`src/rtl/dm_arb_pkg.sv`:
```
// Shared encodings and default constants for the data-memory arbiter.
package dm_arb_pkg;

    localparam int DEF_DMA_SIZE     = 16;
    localparam int DEF_DMD_SIZE     = 16;
    localparam int DEF_STARVE_LIMIT = 8;
    localparam int CNT_W            = 8;

    typedef enum logic [1:0] {
        IDLE  = 2'd0,
        CORE  = 2'd1,
        DMA   = 2'd2,
        FORCE = 2'd3
    } arb_state_t;

endpackage

```
`src/rtl/dm_arb_starve_cnt.sv`:
```
// Starvation counter: counts core-won cycles while DMA waits, saturating at limit.
module dm_arb_starve_cnt
    import dm_arb_pkg::*;
(
    input  logic             clk,
    input  logic             reset,
    input  logic             inc,
    input  logic             clr,
    input  logic [CNT_W-1:0] limit,
    output logic             hit
);

    logic [CNT_W-1:0] cnt_r;
    logic [CNT_W-1:0] cnt_nxt_s;

    // Next count: clear wins, otherwise increment until saturated at limit.
    always_comb begin
        cnt_nxt_s = cnt_r;
        if (clr) begin
            cnt_nxt_s = {CNT_W{1'b0}};
        end else if (inc && (cnt_r != limit)) begin
            cnt_nxt_s = cnt_r + {{(CNT_W-1){1'b0}}, 1'b1};
        end else begin
            cnt_nxt_s = cnt_r;
        end
    end

    // Count register.
    always_ff @(posedge clk or posedge reset) begin
        if (reset) begin
            cnt_r <= {CNT_W{1'b0}};
        end else begin
            cnt_r <= cnt_nxt_s;
        end
    end

    // hit looks at the next value so FORCE is entered in the following cycle.
    assign hit = (cnt_nxt_s == limit);

endmodule

```
`src/rtl/dm_arbiter.sv`:
```
// Core/DMA data-memory arbiter with core priority.
// Starvation protection (counter, FORCE state, arb_stallb) only with DM_ARB_STARVE_PROTECT_EN.
module dm_arbiter
    import dm_arb_pkg::*;
#(
    parameter int DMA_SIZE     = DEF_DMA_SIZE,
    parameter int DMD_SIZE     = DEF_DMD_SIZE,
    parameter int STARVE_LIMIT = DEF_STARVE_LIMIT
) (
    input  logic                clk,
    input  logic                reset,
    input  logic                ps_dm_cslt,
    input  logic                ps_dm_wrb,
    input  logic [DMA_SIZE-1:0] dg_dm_add,
    input  logic [DMD_SIZE-1:0] bc_dt,
    input  logic                dma_req,
    input  logic                dma_wrb,
    input  logic [DMA_SIZE-1:0] dma_add,
    input  logic [DMD_SIZE-1:0] dma_wdt,
    output logic                arb_dm_cslt,
    output logic                arb_dm_wrb,
    output logic [DMA_SIZE-1:0] arb_dm_add,
    output logic [DMD_SIZE-1:0] arb_dm_wdt,
    input  logic [DMD_SIZE-1:0] dm_arb_dt,
    output logic                dma_gnt,
    output logic                dma_rvalid,
    output logic [DMD_SIZE-1:0] dma_rdata,
    output logic                arb_stallb
);

    arb_state_t state_r;
    logic       force_s;
    logic       go_force_s;
    logic       core_gnt_s;
    logic       dma_gnt_s;
    logic       rvalid_r;

`ifdef DM_ARB_STARVE_PROTECT_EN
    logic hit_s;
    logic stallb_r;

    dm_arb_starve_cnt u_starve_cnt (
        .clk   (clk),
        .reset (reset),
        .inc   (dma_req && core_gnt_s),
        .clr   (dma_gnt_s || !dma_req),
        .limit (CNT_W'(STARVE_LIMIT)),
        .hit   (hit_s)
    );

    assign force_s    = (state_r == FORCE);
    assign go_force_s = hit_s && dma_req && !force_s;
    assign arb_stallb = stallb_r;

    // One-cycle core stall coinciding with the FORCE cycle.
    always_ff @(posedge clk or posedge reset) begin
        if (reset) begin
            stallb_r <= 1'b1;
        end else begin
            stallb_r <= !go_force_s;
        end
    end
`else
    assign force_s    = 1'b0;
    assign go_force_s = 1'b0;
    assign arb_stallb = 1'b1;
`endif

    // Grant decision; nothing is granted while reset is held.
    always_comb begin
        core_gnt_s = 1'b0;
        dma_gnt_s  = 1'b0;
        if (reset) begin
            core_gnt_s = 1'b0;
            dma_gnt_s  = 1'b0;
        end else begin
            core_gnt_s = ps_dm_cslt && !force_s;
            dma_gnt_s  = dma_req && (!ps_dm_cslt || force_s);
        end
    end

    // Memory-side mux of the granted requester's fields.
    always_comb begin
        arb_dm_cslt = 1'b0;
        arb_dm_wrb  = 1'b1;
        arb_dm_add  = {DMA_SIZE{1'b0}};
        arb_dm_wdt  = {DMD_SIZE{1'b0}};
        if (core_gnt_s) begin
            arb_dm_cslt = 1'b1;
            arb_dm_wrb  = ps_dm_wrb;
            arb_dm_add  = dg_dm_add;
            arb_dm_wdt  = bc_dt;
        end else if (dma_gnt_s) begin
            arb_dm_cslt = 1'b1;
            arb_dm_wrb  = dma_wrb;
            arb_dm_add  = dma_add;
            arb_dm_wdt  = dma_wdt;
        end else begin
            arb_dm_cslt = 1'b0;
            arb_dm_wrb  = 1'b1;
        end
    end

    // Arbitration state and DMA read-return flag.
    always_ff @(posedge clk or posedge reset) begin
        if (reset) begin
            state_r  <= IDLE;
            rvalid_r <= 1'b0;
        end else begin
            rvalid_r <= dma_gnt_s && dma_wrb;
            if (go_force_s) begin
                state_r <= FORCE;
            end else if (ps_dm_cslt) begin
                state_r <= CORE;
            end else if (dma_req) begin
                state_r <= DMA;
            end else begin
                state_r <= IDLE;
            end
        end
    end

    assign dma_gnt    = dma_gnt_s;
    assign dma_rvalid = rvalid_r;
    assign dma_rdata  = rvalid_r ? dm_arb_dt : {DMD_SIZE{1'b0}};

endmodule
```
`config.mk`:
```
export PLATFORM = asap7
export DESIGN_NAME = dm_arbiter
export DESIGN_NICKNAME = d
export VERILOG_FILES = /design/src/rtl/dm_arb_pkg.sv /design/src/rtl/dm_arb_starve_cnt.sv /design/src/rtl/dm_arbiter.sv
export SDC_FILE = /design/constraint.sdc
export NUM_CORES = 1
export LEC_CHECK = 0
export BUFFER_PORTS_ARGS = -buffer_cell BUFx2_ASAP7_75t_R
export CAP_MARGIN = 20
export CORE_MARGIN = 1
export CORE_UTILIZATION = 23
export CORNER = TC
export DETAILED_ROUTE_END_ITERATION = 8
export PLACE_DENSITY = 0.77
export SLEW_MARGIN = 20
export SYNTH_ARGS = -nofsm -noshare
export SYNTH_HDL_FRONTEND = slang
export SYNTH_SLANG_ARGS = --single-unit
export TNS_END_PERCENT = 1
```
`constraint.sdc`:
```
# times in ps, capacitances in fF
create_clock -name clk -period 120 [get_ports clk]
set_input_delay 6 -clock clk [delete_from_list [all_inputs] [get_ports clk]]
set_output_delay 6 -clock clk [all_outputs]
set_load 5 [all_outputs]
```
# Yosys cells after proc, flatten, opt, wreduce, memory -nomap -nowiden
# Index checks and enable logic that the tools add are counted.
# op_classes
mux	11
reduce_logical	3
# ops
operator	count
two-way mux 16 bit	5
two-way mux 1 bit	6
logical AND 1 bit	2
zero test 1 bit	1
# word_totals
reg_bits	1

# Longest topological paths before layout
# Gate-level depths: netlist of the first run.
# logic_depth
depth_word	5
ltp_mapped	4
depth_no_buf	3

# Least setup slack after synthesis of the first run
# Ideal clock, no wire load.
# synth_path
path_type	register to output
from	register rvalid_r (netlist: dma_rvalid)
to	output dma_rdata[10]
stages_incl_launch_ff	4
t_required_ps	114.0
arrival_ps	154.9
path_slack_ps	-40.9
cell_sequence	DFFASRHQNx1 INVx1 BUFx2 AND2x2
# synth_between
elab_chain_cells	1
# synth_rtl
element	line	source
start, declared	dm_arbiter.sv:36	logic rvalid_r;
start signal, assigned	dm_arbiter.sv:110	rvalid_r <= dma_gnt_s && dma_wrb;
two-way mux 16 bit	dm_arbiter.sv:125	assign dma_rdata = rvalid_r ? dm_arb_dt : {DMD_SIZE{1'b0}};
end, declared	dm_arbiter.sv:27	output logic [DMD_SIZE-1:0] dma_rdata,
# Every way passes these cells.

# Worst setup path after layout of the first run
# layout_path
from	register rvalid_r (netlist: dma_rvalid)
to	output dma_rdata[1]
# Same word-level chain as after synthesis.

==> metrics.md, run 1 <==
| Metric | Value |
|---|---|
| DRT iter0 DRCs | `31` |
| Syn avg cell area | `0.1092 µm²` |
| Sequential fraction of the synthesis area | `0.04824` |
| Worst slew pin tran | `48.29 ps` |
| Starting Density | `0.2399` |
| Worst path max stage delay | `70 ps` |
| Routed wl M3 | `206 µm` |
| Number of global-route vias before repair | `1,540` |
| Clock-pin slew on the worst setup and hold paths | `0.2 ps` |
| Kind of critical path | `flip-flop to output pin` |
| Nets | `294` |
| Setup ws final | `-29.49 ps` |
| Horiz. Die Dim | `7.845 µm` |
| WL per Instance | `2.048 µm` |
| Reg power frac | `0.035` |
| CP Launch Type | `flip-flop` |
| Pint | `99.79 µW` |
| Grt ovf | `0` |
| Buf/Inv on CP | `2` |
| Chip height | `7.845 µm` |
| Setup crit end kind | `output pin` |
| Lkg Pwr | `24.68 nW` |
| CP delay by family, top | `flip-flops` |
| TritonRoute pass-1 iters | `2` |
| Area share of the largest cell type after synthesis | `0.4453` |
| Ant diodes | `0` |
| Switching share of power | `0.4661` |
| Synth area leaders | `AO32x1 (45%), AND2x2 (19%), BUFx6f (11%)` |
| Finished Core Util | `0.6404` |
| Final setup fails | `51` |
| RSZ-0062 raised after global routing | `true` |
| Max Clock Freq | `6689 MHz` |
| M2 WL | `162 µm` |
| Row count | `21` |
| Post-route ant nets | `0` |
| DPL Wire Length | `414 µm` |
| CTS Hold Bufs | `0` |
| Synth Instances | `72` |
| DR WL M4 | `58 µm` |
| Finished Layout Cells | `248` |
| Worst-path cell chain | `INVx3 > AND2x2 > BUFx4f` |
| Routed wire length | `508 µm` |
| Hold WC Path Type | `primary input to async pin` |
| DRC viols | `0` |
| Gate power share | `0.965` |
| Area Overhead vs Synth | `167.0%` |
| Fin. Hold Viols | `0` |
| Cell variety after synth | `15` |
| Ports | `139` |
| GR Util All Layers | `0.08950` |
| PD cells | `8910 nW/µm²` |
| Slew Viols, Final | `0` |
| Yosys warns | `1` |
| Vias | `1,516` |
| Area leader, netlist | `AO32x1` |
| Status | `finished with violations` |
| Share of layout cells above drive strength 1 | `0.8204` |
| Worst slack at placement | `-37.98 ps` |
| Vias per inst | `6.113` |
| Period utilization | `1.246` |
| Clock share of power | `0` |
| Max-cap viol count | `0` |
| Worst slew margin | `0.8491` |
| Largest net degree at the start of global routing | `34` |
| Max VDD drop | `3.865 mV` |
| Dpl cells | `247` |
| CP max stage cell | `DFFASRHQNx1` |
| #FFs+latches synth | `1` |
| Worst Path Required | `114 ps` |
| Mapped cell area | `7.859 µm²` |
| First-pass GRT wire length | `715 µm` |
| Die area | `61.54 µm²` |
| Core area | `32.76 µm²` |
| Port Buf Inserts | `137` |
| Failing checks | `setup timing` |
| Psw | `87.13 µW` |
| TNS Setup | `-726.6 ps` |
| Post-layout total power | `186.9 µW` |
| Max FFs per register | `1` |
| Crit path max fanout | `9` |
| RePlAce Congestion | `0.5296` |
| Minimum clock period | `149.5 ps` |
| CP arrival | `143 ps` |
## area by class of cell
cell class,count,area (µm²)
multi-input cells,55,6.546
well taps,42,1.225
inverters,4,0.2916
repair inverters,1,0.07290
flip-flops and latches,1,0.3791
tie cells,2,0.08748
repair buffers,143,12.38
fillers,199,11.78
## cell usage after synthesis, drive strengths merged
master / number
NOR2: 1
OA21: 1
AND2: 19
BUF: 11
AND3: 1
AO32: 32
AOI22: 1
INV: 4
TIEHI: 1
DFFASRHQN: 1
## cells in the final DEF (no fill, tap or decap), types with 2 or more instances in the layout
cell / n
AND2x4: 9
BUFx3: 36
AND2x6: 2
INVx3: 3
TIEHIx1: 2
BUFx2: 85
AO32x2: 2
BUFx4f: 10
AO32x1: 30
BUFx6f: 11
AND2x2: 8
## routing by layer
metal | up-vias | global-route usage | share of wire
M4 | 89 | 0.04653 | 0.11
M7 | - | 0 | 0
M6 | 0 | 0 | 0
M5 | 0 | 0.06340 | 0.16
M2 | 698 | 0.1736 | 0.32
M1 | 566 | - | -
M3 | 163 | 0.1628 | 0.41
## through the flow
stage	hold slack (ps)	cell area (µm²)
floorplan	-11.71	8.515
global placement	25.45	19.00
detailed placement	25.85	19.00
CTS	19.21	20.48
global route	21.03	20.98
finish	19.50	20.98
## worst max path at each step
stage	start	end	depth (start not counted)
after floorplan	dma_rvalid	dma_rdata[10]	3
after global placement	dma_rvalid	dma_rdata[4]	3
after detailed placement	dma_rvalid	dma_rdata[3]	3
after CTS	dma_rvalid	dma_rdata[4]	3
after global routing	dma_rvalid	dma_rdata[9]	3
final	dma_rvalid	dma_rdata[1]	3
## cells by family after synthesis
group	after synthesis	share of synthesized area
compound gates	34	0.5102
flops	1	0.04824
other cells	1	0.005566
buf+inv	15	0.1874
simple gates	21	0.2486
## worst min-delay path, delay by kind of cell
kind,cells,cell delay [ps]
buffers and inverters,3,36
## power by group through the flow
| stage | Clock, mW | Sequential [mW] | Combinational (mW) |
|---|---|---|---|
| after floorplan | 0 | 0.00635 | 0.0909 |
| after global placement | 0 | 0.00636 | 0.163 |
| after detailed placement | 0 | 0.00636 | 0.163 |
| after CTS | 0 | 0.00642 | 0.179 |
| after global routing | 0 | 0.00664 | 0.186 |
| final | 0 | 0.00662 | 0.180 |
## repair_timing
action	in CTS	in global routing
gates cloned	0	1
resized for setup	74	17
setup endpoints to repair	52	52
setup buffers	0	0
pin swaps	33	20
No activity file was read; power rests on OpenSTA's default activity.
==> inputs of run 2 (changes only) <==
Settings changed: RECOVER_POWER set to 100.
==> run 2 against run 1 <==
  * The flow still finishes with violations (setup timing)
  * Flip-flop and latch count is the same
  * Setup slack is essentially flat
  * Sequential share of layout area is essentially flat
  * Sequential power is essentially flat
  * Final cell count is the same
  * Power shrank 0.51%
  * Hold slack gained 12 ps
  * Via count grew 0.13%
  * Die area is the same
  * Critical endpoint unchanged
  * Highest routed layer unchanged
==> metrics.md, run 2 (same netlist as run 1, synthesis figures left out) <==
| Metric | Value |
|---|---|
| Starting Density | `0.2399 (unchanged)` |
| Minimum clock period | `149.5 ps (+0.0001000 ps)` |
| First-pass GRT wire length | `715 µm (unchanged)` |
| Slew Viols, Final | `0 (unchanged)` |
| CTS Hold Bufs | `0 (unchanged)` |
| GR Util All Layers | `0.08950 (unchanged)` |
| Grt ovf | `0 (unchanged)` |
| Routed wl M3 | `206 µm (unchanged)` |
| Share of layout cells above drive strength 1 | `0.8155 (-0.004854)` |
| Number of global-route vias before repair | `1,540 (unchanged)` |
| Clock-pin slew on the worst setup and hold paths | `0.2 ps (about the same)` |
| TritonRoute pass-1 iters | `2 (unchanged)` |
| PD cells | `8896 nW/µm² (-0.16%)` |
| Max-cap viol count | `0 (unchanged)` |
| DRT iter0 DRCs | `31 (unchanged)` |
| Die area | `61.54 µm² (unchanged)` |
| Fin. Hold Viols | `0 (unchanged)` |
| Commonest non-fill, non-tap cell in the layout | `BUFx2` |
| CP Launch Type | `flip-flop` |
| Finished Core Util | `0.6382 (-0.002225)` |
| Kind of critical path | `flip-flop to output pin` |
| Largest net degree at the start of global routing | `34 (unchanged)` |
| Chip height | `7.845 µm (unchanged)` |
| Vias per inst | `6.121 (+0.13%)` |
| M2 WL | `162 µm (unchanged)` |
| Worst slew margin | `0.8491 (unchanged)` |
| Setup bufs post-CTS | `0 (unchanged)` |
| DPL Wire Length | `414 µm (unchanged)` |
| Row count | `21 (unchanged)` |
| DR WL M4 | `58 µm (unchanged)` |
| WL per Instance | `2.048 µm (unchanged)` |
| Ant diodes | `0 (unchanged)` |
| Nets | `294 (unchanged)` |
| Routed wire length | `508 µm (unchanged)` |
| Max Clock Freq | `6689 MHz (about the same)` |
| Area Overhead vs Synth | `166.0%` |
| Lkg Pwr | `24.54 nW (-0.55%)` |
| DRC viols | `0 (unchanged)` |
| Ports | `139 (unchanged)` |
| Final setup fails | `52 (+2.0%)` |
| Worst slew pin tran | `48.29 ps (unchanged)` |
| Horiz. Die Dim | `7.845 µm (unchanged)` |
| Setup ws final | `-29.49 ps (-0.0001000 ps)` |
| RePlAce Congestion | `0.5296 (unchanged)` |
| Vias | `1,518 (+0.13%)` |
| Most frequent cells in the layout | `BUFx2 (86), BUFx3 (35), AO32x1 (30)` |
| CP arrival | `143 ps (about the same)` |
| Tightest hold margin | `31.67 ps (+12.17 ps)` |
| CP startpoint | `dma_rvalid` |
| Hold depth | `2` |
| CP Capture Point | `dma_rdata[1]` |
| Max FFs per register | `1 (unchanged)` |
| Crit path max fanout | `9 (unchanged)` |
| Hold WC Path Type | `primary input to flip-flop` |
| RSZ-0062 raised after global routing | `true` |
| Port Buf Inserts | `137 (unchanged)` |
| Period utilization | `1.246 (about the same)` |
| Max VDD drop | `3.861 mV (about the same)` |
| Post-route ant nets | `0 (unchanged)` |
| Core area | `32.76 µm² (unchanged)` |
| Failing checks | `setup timing` |
| Setup crit end kind | `output pin` |
| Worst Path Required | `114 ps (about the same)` |
| Status | `finished with violations` |
| Post-layout total power | `186.0 µW (-0.51%)` |
-- run 2: changes by cell type in the layout (fill, tap and decap cells not counted) --
cell and change:
INVx1 +1, BUFx2 +1, INVx5 -1, BUFx3 -1
-- run 2: power by group --
part | switching (mW) | internal, mW | total (mW) | leakage (nW)
registers | 0.000388 | 0.00623 | 0.00662 | 0.146
logic | 0.0863 | 0.0931 | 0.179 | 24.4
clock network | 0 | 0 | 0 | 0
total | 0.0867 | 0.0993 | 0.186 | 24.5
-- run 2: how the worst min path moves through the flow --
| stage | startpoint | end | slack [ps] |
|---|---|---|---|
| after floorplan | reset | dma_rvalid | -12 |
| after global placement | reset | dma_rvalid | 25 |
| after detailed placement | reset | dma_rvalid | 26 |
| after CTS | reset | dma_rvalid | 19 |
| after global routing | dma_wrb | dma_rvalid | 33 |
| final | dma_wrb | dma_rvalid | 32 |
-- run 2: layer usage --
metal | vias up | GRT usage | share of wire
M1 | 566 | - | -
M2 | 700 | 0.1736 | 0.32
M3 | 163 | 0.1628 | 0.41
M4 | 89 | 0.04653 | 0.11
M5 | 0 | 0.06340 | 0.16
M6 | 0 | 0 | 0
M7 | - | 0 | 0
-- run 2: layout make-up --
class,instances,area (µm²)
timing repair buffer,143,12.36
tap,42,1.225
inverter,4,0.2333
tie,2,0.08748
timing repair inverter,1,0.07290
multi-input combinational,55,6.546
fill,200,11.85
sequential,1,0.3791
-- run 2: critical path, cell delays in order, from the launching register on --
cell and delay (ps):
DFFASRHQNx1 70, INVx3 25, AND2x2 25, BUFx4f 21
-- run 2: stage by stage --
stage	area, µm²	worst slack, ps	TNS [ps]	instances
3_3_place_gp	19.00	-36.80	-1372	247
3_5_place_dp	19.00	-37.98	-1381	247
6_report	20.91	-29.49	-1112	248
4_1_cts	20.48	-27.66	-651.1	247
2_1_floorplan	8.515	-16.25	-146.3	73
5_1_grt	20.91	-33.00	-1333	248
-- run 2: repair_timing --
item / in CTS / in global routing
cloned: 0 / 1
resized for setup: 74 / 17
setup endpoints to repair: 52 / 52
pin swaps: 33 / 20
==> inputs of run 3 (changes only) <==
Settings changed: PLACE_DENSITY 0.77 to 0.76.
==> run 3 against run 2 <==
  * The flow still finishes with violations (setup timing)
  * Maximum frequency rose by 3.9%
  * Final cell count is 1.2% higher
  * Global-route usage grew 0.88 points
  * Combinational power is 5% higher
  * Wire length is 3.3% higher
  * Power increased by 4.3%
  * Sequential power fell by 4.1%
  * First-iteration DRC count is 77% higher
  * Sequential share of layout area down 0.092 points
  * Flip-flop and latch count is the same
  * Largest power group unchanged
==> metrics.md, run 3 (same netlist as run 1, synthesis figures left out) <==
| Metric | Value |
|---|---|
| Max Clock Freq | `6952 MHz (+3.9%)` |
| Top cell by count, worst path | `BUFx6f` |
| Placed Area | `19.20 µm² (+1.1%)` |
| Setup bufs post-CTS | `0 (unchanged)` |
| Failing checks | `setup timing` |
| Status | `finished with violations` |
| Nets | `297 (+1.0%)` |
| Core area | `32.76 µm² (unchanged)` |
| Worst slack at placement | `-28.29 ps (+9.684 ps)` |
| DR WL M4 | `78 µm (+34%)` |
| CP startpoint | `dma_rvalid` |
| Tightest hold margin | `21.96 ps (-9.708 ps)` |
| RSZ-0062 raised after global routing | `true` |
| Die area | `61.54 µm² (unchanged)` |
| DRC viols | `0 (unchanged)` |
| Max-cap viol count | `0 (unchanged)` |
| Post-route ant nets | `0 (unchanged)` |
| Slew Viols, Final | `0 (unchanged)` |
| DRT iter0 DRCs | `55 (+77%)` |
| Period utilization | `1.199 (-0.04707)` |
| Vias | `1,535 (+1.1%)` |
| Design Area, Final | `22.03 µm² (+5.4%)` |
| Worst path max stage delay | `55 ps (-15 ps)` |
| Finished Core Util | `0.6725 (+0.03427)` |
| Share of layout cells above drive strength 1 | `0.8230 (+0.007433)` |
| Ant diodes | `0 (unchanged)` |
| Ports | `139 (unchanged)` |
| GR Util All Layers | `0.09833 (+0.008829)` |
| Max FFs per register | `1 (unchanged)` |
| Kind of critical path | `flip-flop to output pin` |
| WL per Instance | `2.092 µm (+2.1%)` |
| Worst slew pin tran | `28.12 ps (-20.17 ps)` |
| Crit path max fanout | `7 (-2)` |
| Minimum clock period | `143.8 ps (-5.649 ps)` |
| Area Overhead vs Synth | `180.3%` |
| Worst slew margin | `0.9121 (+0.06304)` |
| Commonest non-fill, non-tap cell in the layout | `BUFx2` |
| Max VDD drop | `4.058 mV (+5.1%)` |
| Hold WC Path Type | `primary input to async pin` |
| Post-layout total power | `193.9 µW (+4.3%)` |
| CTS Hold Bufs | `0 (unchanged)` |
| RePlAce Congestion | `0.5690 (+7.4%)` |
| Routed wl M3 | `219 µm (+6.3%)` |
| TritonRoute pass-1 iters | `2 (unchanged)` |
| Routed wire length | `525 µm (+3.3%)` |
| Horiz. Die Dim | `7.845 µm (unchanged)` |
| Setup ws final | `-23.84 ps (+5.649 ps)` |
| Largest net degree at the start of global routing | `21 (-38%)` |
| Starting Density | `0.2399 (unchanged)` |
| CP arrival | `138 ps (-6 ps)` |
| Grt ovf | `0 (unchanged)` |
| Most frequent cells in the layout | `BUFx2 (87), BUFx3 (33), AO32x1 (30)` |
| First-pass GRT wire length | `768 µm (+7.4%)` |
| CP Launch Type | `flip-flop` |
| Chip height | `7.845 µm (unchanged)` |
| Port Buf Inserts | `137 (unchanged)` |
| Setup crit end kind | `output pin` |
| Lkg Pwr | `27.33 nW (+11%)` |
| Row count | `21 (unchanged)` |
| DPL Wire Length | `418.1 µm (+0.99%)` |
| Fin. Hold Viols | `0 (unchanged)` |
| Clock-pin slew on the worst setup and hold paths | `0.2 ps (about the same)` |
| Number of global-route vias before repair | `1,575 (+2.3%)` |
| PD cells | `8801 nW/µm² (-1.1%)` |
| Worst-path cell chain | `INVx2 > BUFx6f > AND2x2 > BUFx6f` |
| Vias per inst | `6.116 (about the same)` |
| Worst Path Required | `114 ps (about the same)` |
| CP max stage cell | `DFFASRHQNx1` |
| Final setup fails | `37 (-29%)` |
| M2 WL | `159 µm (-1.9%)` |
## run 3: metal layers
metal,up-vias,global-route usage,share of wire
M2,716,0.1910,0.30
M4,73,0.05278,0.15
M7,-,0,0
M3,172,0.1851,0.42
M1,574,-,-
M5,0,0.05908,0.13
M6,0,0,0
## run 3: where the power goes
part           switching [mW]  internal, mW  total [mW]  leakage, nW
clock                       0             0           0            0
sequential           0.000124       0.00623     0.00635        0.146
combinational          0.0889        0.0986       0.188         27.2
total                  0.0890         0.105       0.194         27.3
## run 3: area by class of cell
cell class | instances | area, µm²
Multi-Input combinational cell | 57 | 6.896
Tap cell | 42 | 1.225
Tie cell | 2 | 0.08748
Fill cell | 189 | 10.73
Sequential cell | 1 | 0.3791
Timing Repair Buffer | 145 | 13.11
Inverter | 4 | 0.3353
## run 3: critical path: cells and delay by family (launching register included)
kind	cells	cell delay (ps)
buffers and inverters	3	60
flip-flops	1	55
AND/OR/NAND/NOR	1	21
## run 3: path summary, 6_finish.rpt
kind	cells past startpoint	slack (ps)	end
hold / removal	3	22	dma_rvalid
setup / recovery	4	-24	dma_rdata[3]
min in group clk	2	30	dma_rvalid
max in group asynchronous	3	84	dma_rvalid
## run 3: metrics by stage
step,setup TNS (ps),std cells
floorplan,-146.3,73
global placement,-1177,248
detailed placement,-1189,248
CTS,-336.6,251
global route,-524.6,251
finish,-397.0,251
## run 3: what timing repair did
| action | CTS | global route |
|---|---|---|
| cloned | 3 | 0 |
| gates resized for setup | 103 | 3 |
| pin swaps | 19 | 28 |
| endpoints found under the setup margin | 52 | 51 |
